[config.mk]
export PLATFORM = ihp-sg13g2
export DESIGN_NAME = power_domain_sequencer
export DESIGN_NICKNAME = d
export VERILOG_FILES = /design/src/rtl/power_domain_sequencer.sv
export SDC_FILE = /design/constraint.sdc
export NUM_CORES = 1
export LEC_CHECK = 0
export ABC_AREA = 1
export BUFFER_PORTS_ARGS = -buffer_cell sg13g2_buf_2
export CAP_MARGIN = 40
export CORE_AREA = 20 20 83 86
export CTS_BUF_LIST = sg13g2_buf_8
export CTS_CLUSTER_DIAMETER = 60
export DETAILED_ROUTE_END_ITERATION = 8
export DIE_AREA = 0 0 103 106
export SKIP_LAST_GASP = 1
export SLEW_MARGIN = 20
export SYNTH_ARGS = -nofsm -noshare
export SYNTH_HDL_FRONTEND = slang
export SYNTH_SLANG_ARGS = --single-unit
[constraint.sdc]
create_clock -name clk -period 1.7 [get_ports clk]
set_input_delay 0.17 -clock clk [delete_from_list [all_inputs] [get_ports clk]]
set_output_delay 0.17 -clock clk [all_outputs]
set_load 0.02 [all_outputs]
[src/rtl/power_domain_sequencer.sv]
// Power-domain sequencer for one gateable domain: idle detect, then
// isolate/save/switch-off, and on wake switch-on/restore/de-isolate.
module power_domain_sequencer #(
    parameter int IDLE_CYCLES = 16,
    parameter int ISO_SETUP   = 2,
    parameter int PSW_TIMEOUT = 64
) (
    input  logic       clk,
    input  logic       rst_n,
    input  logic       activity,
    input  logic       wake_req,
    input  logic       pwr_sw_ack,
    input  logic       err_clr,
    output logic       pwr_sw_en,
    output logic       iso_en,
    output logic       save,
    output logic       restore,
    output logic       domain_ready,
    output logic       err_flag,
    output logic [2:0] pstate
);

    localparam int IW = $clog2(IDLE_CYCLES + 1);
    localparam int SW = $clog2(ISO_SETUP + 1);
    localparam int TW = $clog2(PSW_TIMEOUT + 1);

    localparam logic [IW-1:0] IDLE_LAST = IW'(IDLE_CYCLES - 1);
    localparam logic [SW-1:0] ISO_LAST  = SW'(ISO_SETUP - 1);
    localparam logic [TW-1:0] TO_LAST   = TW'(PSW_TIMEOUT - 1);

    typedef enum logic [2:0] {
        ST_ON      = 3'd0,
        ST_ISO     = 3'd1,
        ST_SAVE    = 3'd2,
        ST_OFF_REQ = 3'd3,
        ST_OFF     = 3'd4,
        ST_ON_REQ  = 3'd5,
        ST_RESTORE = 3'd6,
        ST_DEISO   = 3'd7
    } state_t;

    state_t          state;
    state_t          state_next;
    logic [IW-1:0]   idle_cnt;
    logic [SW-1:0]   iso_cnt;
    logic [TW-1:0]   to_cnt;
    logic            wake_pend;
    logic            wake_any;
    logic            idle_done;
    logic            timeout;

    assign wake_any  = activity | wake_req;
    assign idle_done = (state == ST_ON) && !wake_any && (idle_cnt == IDLE_LAST);
    // A timeout only counts while the ack still disagrees with the switch command.
    assign timeout   = (to_cnt == TO_LAST) &&
                       (((state == ST_OFF_REQ) && pwr_sw_ack) ||
                        ((state == ST_ON_REQ) && !pwr_sw_ack));

    always_ff @(posedge clk or negedge rst_n) begin
        if (!rst_n) begin
            state <= ST_ON;
        end else begin
            state <= state_next;
        end
    end

    always_comb begin
        state_next = state;
        case (state)
            ST_ON:      if (idle_done) state_next = ST_ISO;
            ST_ISO: begin
                if (wake_any)                  state_next = ST_DEISO;
                else if (iso_cnt == ISO_LAST)  state_next = ST_SAVE;
            end
            ST_SAVE:    state_next = ST_OFF_REQ;
            ST_OFF_REQ: begin
                if (!pwr_sw_ack)   state_next = ST_OFF;
                else if (timeout)  state_next = ST_ON_REQ;
            end
            ST_OFF:     if (wake_any || wake_pend) state_next = ST_ON_REQ;
            ST_ON_REQ:  if (pwr_sw_ack) state_next = ST_RESTORE;
            ST_RESTORE: state_next = ST_DEISO;
            ST_DEISO:   state_next = ST_ON;
            default:    state_next = ST_ON;
        endcase
    end

    always_comb begin
        pwr_sw_en    = 1'b1;
        iso_en       = 1'b1;
        save         = 1'b0;
        restore      = 1'b0;
        domain_ready = 1'b0;
        case (state)
            ST_ON: begin
                iso_en       = 1'b0;
                domain_ready = 1'b1;
            end
            ST_SAVE:            save      = 1'b1;
            ST_OFF_REQ, ST_OFF: pwr_sw_en = 1'b0;
            ST_RESTORE:         restore   = 1'b1;
            default:            ;
        endcase
    end

    assign pstate = state;

    // Counters restart on every state change, so each wait starts from zero.
    always_ff @(posedge clk or negedge rst_n) begin
        if (!rst_n) begin
            idle_cnt <= '0;
            iso_cnt  <= '0;
            to_cnt   <= '0;
        end else begin
            if ((state == ST_ON) && !wake_any && !idle_done) begin
                idle_cnt <= idle_cnt + IW'(1);
            end else begin
                idle_cnt <= '0;
            end

            if ((state == ST_ISO) && (state_next == ST_ISO)) begin
                iso_cnt <= iso_cnt + SW'(1);
            end else begin
                iso_cnt <= '0;
            end

            if ((state_next == state) && !timeout &&
                ((state == ST_OFF_REQ) || (state == ST_ON_REQ))) begin
                to_cnt <= to_cnt + TW'(1);
            end else begin
                to_cnt <= '0;
            end
        end
    end

    // A wake arriving too late to abort is remembered and honoured once OFF is reached.
    always_ff @(posedge clk or negedge rst_n) begin
        if (!rst_n) begin
            wake_pend <= 1'b0;
            err_flag  <= 1'b0;
        end else begin
            if (state_next == ST_ON_REQ) begin
                wake_pend <= 1'b0;
            end else if (((state == ST_SAVE) || (state == ST_OFF_REQ)) && wake_any) begin
                wake_pend <= 1'b1;
            end

            if (timeout) begin
                err_flag <= 1'b1;
            end else if (err_clr) begin
                err_flag <= 1'b0;
            end
        end
    end

endmodule

==> metrics.txt, run 1 <==
status finished, final reports clean; CP Capture Type register; design area 1930 um^2; Crit Path Max Fanout 7; Clock power frac 22.5%; reg2reg setup slack ~570 ps; Rows 16; placed cells 126; post-synthesis cell area around 1700 um^2; clk sinks 19; fin crit period 1130 ps; CP max stage delay 260 ps; Flop pwr share 52.3%; post-route clock skew 1.05 ps; Syn. warnings 1; Initial Util between 40% and 50%; Clock Latency Late Sink 140 ps; htree depth 2; RSZ-0062 raised after global routing false; Worst Path Required 1720 ps; Metal2 wire length 1430 um; Total GRT Usage 3.73%; peak supply drop about 0.0032 V; largest net degree at the start of global routing 9; Synth Instances 110; Area Growth Syn to Fin 15.9%; num ports 15; cell taking the most area after synthesis dfrbpq_1; setup TNS 0 ps; CP cell instances inv_2 > nor2_1 > nand2_1 > nor2_1 > a21oi_1 > nand2_1 > nor2_1 > nor2_2 > nand2_2 > nor2_2; WL/cell 18.8 um; Post-CTS Hold Buffers 0; IO Port Bufs 14; Area after DPL 1810 um^2; Slew Viols, Final 0; most frequent cell after synthesis inv_1; Crit Path Category reg -> reg; CP max stage cell dfrbpq_1; Worst EP arrival roughly 1200 ps; Hold Path Sink err_flag; top sig layer Metal4; Mapped Avg Cell Area 15.1 um^2; die area approximately 11000 um^2; Clock Tree Buf Depth 2; # DRC 0; switching power roughly 400 uW; vias in the first global route 770; Tcrit/Tclk final 66.4%; Die Ht between 100 and 150 um; HP Start err_clr; vias per cell around 5.4; first-pass GRT wire length 4360 um; share of layout cells above drive strength 1 22.0%; Int Power 1070 uW; Well Taps 0; grt total ovfl 0; Yosys top cell area share 55.9%; vias after detailed routing 713; Total Routed Length about 2500 um; Core Region about 3800 um^2; CTS root buf buf_8; max-cap viol count 0; most frequent CP cell nor2_1; Cells on Worst Hold Path 3; Hold WC Path Type in -> reg; total setup buffers inserted after CTS 0; WL Metal4 30 um; Routed Antenna Nets 0; 1st-pass router iterations 3; RR Endpoint iso_cnt[0]; sw frac 27.3%; Slew @ Worst Pin ~220 ps; diode count 0; Final nets 139; clock transition at the registers of the reported paths approximately 20 ps; syn_nets approximately 120; Die Wd 103 um; routed wl Metal3 between 1000 and 1500 um; post-route non-filler standard cell count about 130; synth cell count leaders inv_1, dfrbpq_1, nor2_1, nand2_1, nor3_1; initial drt markers 28; CTS buffer count 5; synthesis-stage register bit count 19; post-DP HPWL 1980 um; Setup violations, final 0; Fin. Hold Viols 0; top post-synthesis cells by area dfrbpq_1, nor2_1, inv_1; power per cell area 760 nW/um^2; CTS resizes 0; post-synthesis sequential area ratio 55.9%; initial antenna violation count 0; top_reg_cell synth dfrbpq_1; worst reg-to-reg path cell count 10; max-fanout violation count 0; worst r2r src pstate[1]; Slew HR 91.2%; fmax 886 MHz; Netlist cell types 18; Logic pwr share 25.2%; static leakage between 0.1 and 0.15 uW; critical path launch point type register; CTS tree done; routability congestion estimate 0.470
[flip-flops by register name (all words and copies together), names as in the netlist]
register   count
iso_cnt        2
idle_cnt       5
pstate         3
wake_pend      1
err_flag       1
to_cnt         7
[how the worst max path moves through the flow]
stage	start	to	cells after the start	slack [ps]
2_1_floorplan	pstate[2]	iso_cnt[0]	9	560
4_1_cts	pstate[1]	iso_cnt[1]	10	570
6_report	pstate[1]	iso_cnt[0]	10	570
3_3_place_gp	pstate[1]	iso_cnt[0]	10	580
3_5_place_dp	pstate[1]	iso_cnt[1]	10	580
5_1_grt	pstate[1]	iso_cnt[1]	10	410
[layout by cell type (no fill, tap or decap), types with 4 or more instances in the layout]
master / netlist / routed
a21oi_1: 4 / 4
buf_2: 0 / 14
buf_8: 0 / 5
dfrbpq_1: 19 / 19
inv_1: 20 / 21
nand2_1: 14 / 14
nor2_1: 17 / 17
nor3_1: 12 / 12
[layer usage]
layer   up-vias  track usage [%]
Metal5        -                0
Metal3        7             5.53
Metal4        0                0
Metal2      301             10.1
Metal1      405                -
[stage by stage]
stage	utilization (%)	hold slack, ps	setup WS (ps)	total power (uW)
final	51.2	226	571	1470
after global routing	51.2	244	412	1550
after CTS	51.2	229	571	1480
after detailed placement	47.9	268	582	1150
after global placement	47.9	264	580	1140
after floorplan	-	246	565	1020
[cell families after synthesis]
logic type,synth area share [%]
buf+inv,7.41
flops,55.9
compound gates,5.77
xor+xnor,0.872
simple gates,30.1
[worst max-delay path, delay by kind of cell (launching register included)]
kind	cells	cell delay [ps]
buf+inv	1	70
flops	1	260
compound gates	1	80
simple gates	8	610
[area by class of cell]
cell class / instances / area, um^2
Clock buffer: 5 / 118
Clock inverter: 1 / 5.44
Fill cell: 227 / 1840
Inverter: 22 / 123
Multi-Input combinational cell: 69 / 611
Sequential cell: 19 / 931
Timing Repair Buffer: 16 / 142
[power by group through the flow]
stage          clock network (uW)  logic [uW]  registers, uW
2_1_floorplan                   0         238            780
3_3_place_gp                    0         374            768
3_5_place_dp                    0         377            771
4_1_cts                       337         378            765
5_1_grt                       357         420            777
6_report                      330         370            767
(Power assumes the default switching activity.)
==> run 2: changes to the inputs <==
--- a/config.mk
+++ b/config.mk
@@ -13,6 +13,7 @@
 export CTS_CLUSTER_DIAMETER = 60
 export DETAILED_ROUTE_END_ITERATION = 8
 export DIE_AREA = 0 0 103 106
+export PLACE_DENSITY = 0.66
 export SKIP_LAST_GASP = 1
 export SLEW_MARGIN = 20
 export SYNTH_ARGS = -nofsm -noshare
==> constraint.sdc (replaced) <==
create_clock -name clk -period 1.02 [get_ports clk]
set_input_delay 0.102 -clock clk [delete_from_list [all_inputs] [get_ports clk]]
set_output_delay 0.102 -clock clk [all_outputs]
set_load 0.02 [all_outputs]
==> metrics.txt, run 2 (synthesis gave the netlist of run 1 again) <==
CTS tree done (unchanged); post-route clock skew 3.30 ps (was 1.05 ps); Slew Viols, Final 0 (unchanged); max-fanout violation count 0 (unchanged); Initial Util 44.1% (unchanged); status finished, final reports clean (unchanged); Hold WC Path Type in -> reg (unchanged); power per cell area 1240 nW/um^2 (was 760 nW/um^2); num ports 15 (unchanged); first-pass GRT wire length 4810 um (was 4360 um); vias after detailed routing 828 (was 713); clock transition at the registers of the reported paths 30 ps (was 20 ps); Setup WS pre-CTS -26.2 ps (was 582 ps); max-cap viol count 0 (unchanged); Slew @ Worst Pin 241 ps (was 221 ps); Rows 16 (unchanged); total power 2690 uW (was 1470 uW); initial drt markers 38 (was 28); Die Wd 103 um (unchanged); WL/cell 19.2 um (was 18.8 um); Crit Path Category reg -> reg (unchanged); Worst EP arrival 1020 ps (was 1150 ps); Total GRT Usage 4.26% (was 3.73%); htree depth 2 (unchanged); initial antenna violation count 0 (unchanged); Final WS setup 19.9 ps (was 571 ps); RSZ-0062 raised after global routing true (was false); register bank with the most flops to_cnt (unchanged); post-DP HPWL 2220 um (was 1980 um); static leakage 0.110 uW (was 0.123 uW); CP max stage delay 210 ps (was 260 ps); Final nets 163 (was 139); routability congestion estimate 0.460 (was 0.470); peak supply drop 0.0132 V (was 0.00324 V); share of layout cells above drive strength 1 29.7% (was 22.0%); Worst Path Required 1040 ps (was 1720 ps); Total Routed Length 3040 um (was 2480 um); largest net degree at the start of global routing 9 (unchanged); CTS root buf buf_8 (unchanged); crit path buf inv count 1 (unchanged); diode count 0 (unchanged); max FFs per register 7 (unchanged); Tcrit/Tclk final 98.0% (was 66.4%); CTS buffer count 5 (unchanged); fmax 1000 MHz (was 886 MHz); Clock Tree Buf Depth 2 (unchanged); die area 10900 um^2 (unchanged); clk sinks 19 (unchanged); Routed Antenna Nets 0 (unchanged); 1st-pass router iterations 4 (was 3); Setup violations, final 0 (unchanged); critical path launch point type register (unchanged); Die Ht 106 um (unchanged); CP cell instances buf_1 > nor2_2 > nand2_2 > nor2_2 > a21oi_2 > nand2_2 > nor2_2 > nor2_2 > nand2_2 > nor2_2 (was inv_2 > nor2_1 > nand2_1 > nor2_1 > a21oi_1 > nand2_1 > nor2_1 > nor2_2 > nand2_2 > nor2_2); CP max stage cell dfrbpq_2 (was dfrbpq_1); vias per cell 5.24 (was 5.40); Core Region 3770 um^2 (unchanged); Fin. Hold Viols 0 (unchanged); most frequent cells in the layout buf_1, inv_1, buf_2 (was inv_1, dfrbpq_1, nor2_1); IO Port Bufs 14 (unchanged); Crit Path Max Fanout 5 (was 7); Slew HR 90.4% (was 91.2%); grt total ovfl 0 (unchanged); # DRC 0 (unchanged); most frequent CP cell nor2_2 (was nor2_1); CP Capture Type register (unchanged); Well Taps 0 (unchanged); CP top delay family simple AND/OR/NAND/NOR gates (unchanged); Post-CTS Hold Buffers 0 (unchanged); commonest non-fill, non-tap cell in the layout buf_1 (was inv_1); vias in the first global route 761 (was 770); fin crit period 1000 ps (was 1130 ps); Area Growth Syn to Fin 30.8% (was 15.9%); Clock Latency Late Sink 140 ps (about the same)
run 2: cell type report:
class	instances	area, um^2
Multi-Input combinational cell	69	653
Clock inverter	3	16.3
Timing Repair Buffer	40	318
Clock buffer	5	118
Inverter	22	134
Sequential cell	19	940
Fill cell	211	1590
run 2: final timing paths:
kind	to	cells after the start	from	slack, ps
max in group asynchronous	idle_cnt[1]	2	rst_n	500
min in group asynchronous	iso_cnt[0]	1	rst_n	200
min reg2reg	idle_cnt[0]	1	idle_cnt[0]	260
min	err_flag	3	err_clr	150
max reg2reg	iso_cnt[0]	10	pstate[2]	20
max	iso_cnt[0]	10	pstate[2]	20
run 2: layer usage:
metal | wire, um | global-route usage [%]
Metal2 | 1840 | 12.6
Metal3 | 1080 | 5.53
Metal4 | 117 | 0
Metal5 | 0 | 0
run 2: per-stage QoR:
| step | std cells | util [%] | setup TNS, ps | hold slack [ps] | area (um^2) |
|---|---|---|---|---|---|
| after floorplan | 110 | - | -101 | 199 | 1680 |
| after global placement | 134 | 49.7 | 0 | 265 | 1880 |
| after detailed placement | 134 | 49.7 | -42.7 | 258 | 1880 |
| after CTS | 142 | 53.6 | 0 | 150 | 2020 |
| after global routing | 158 | 57.7 | -224 | 152 | 2180 |
| final | 158 | 57.7 | 0 | 152 | 2180 |
run 2: worst register-to-register path, stage delays in order, from the launching register on:
cell and delay (ps):
dfrbpq_2 210, buf_1 80, nor2_2 70, nand2_2 70, nor2_2 90, a21oi_2 60
nand2_2 50, nor2_2 40, nor2_2 70, nand2_2 80, nor2_2 50
run 2: timing repair:
item                                    in CTS  in global routing
endpoints found under the setup margin       6                  7
pin swaps                                    0                 10
endpoints found under the hold margin        0                  0
setup buffers                                0                 16
resized for setup                            3                 12
run 2: report_power, final:
group          switching (uW)  internal (uW)
sequential               78.0           1200
combinational             494            341
clock                     210            370
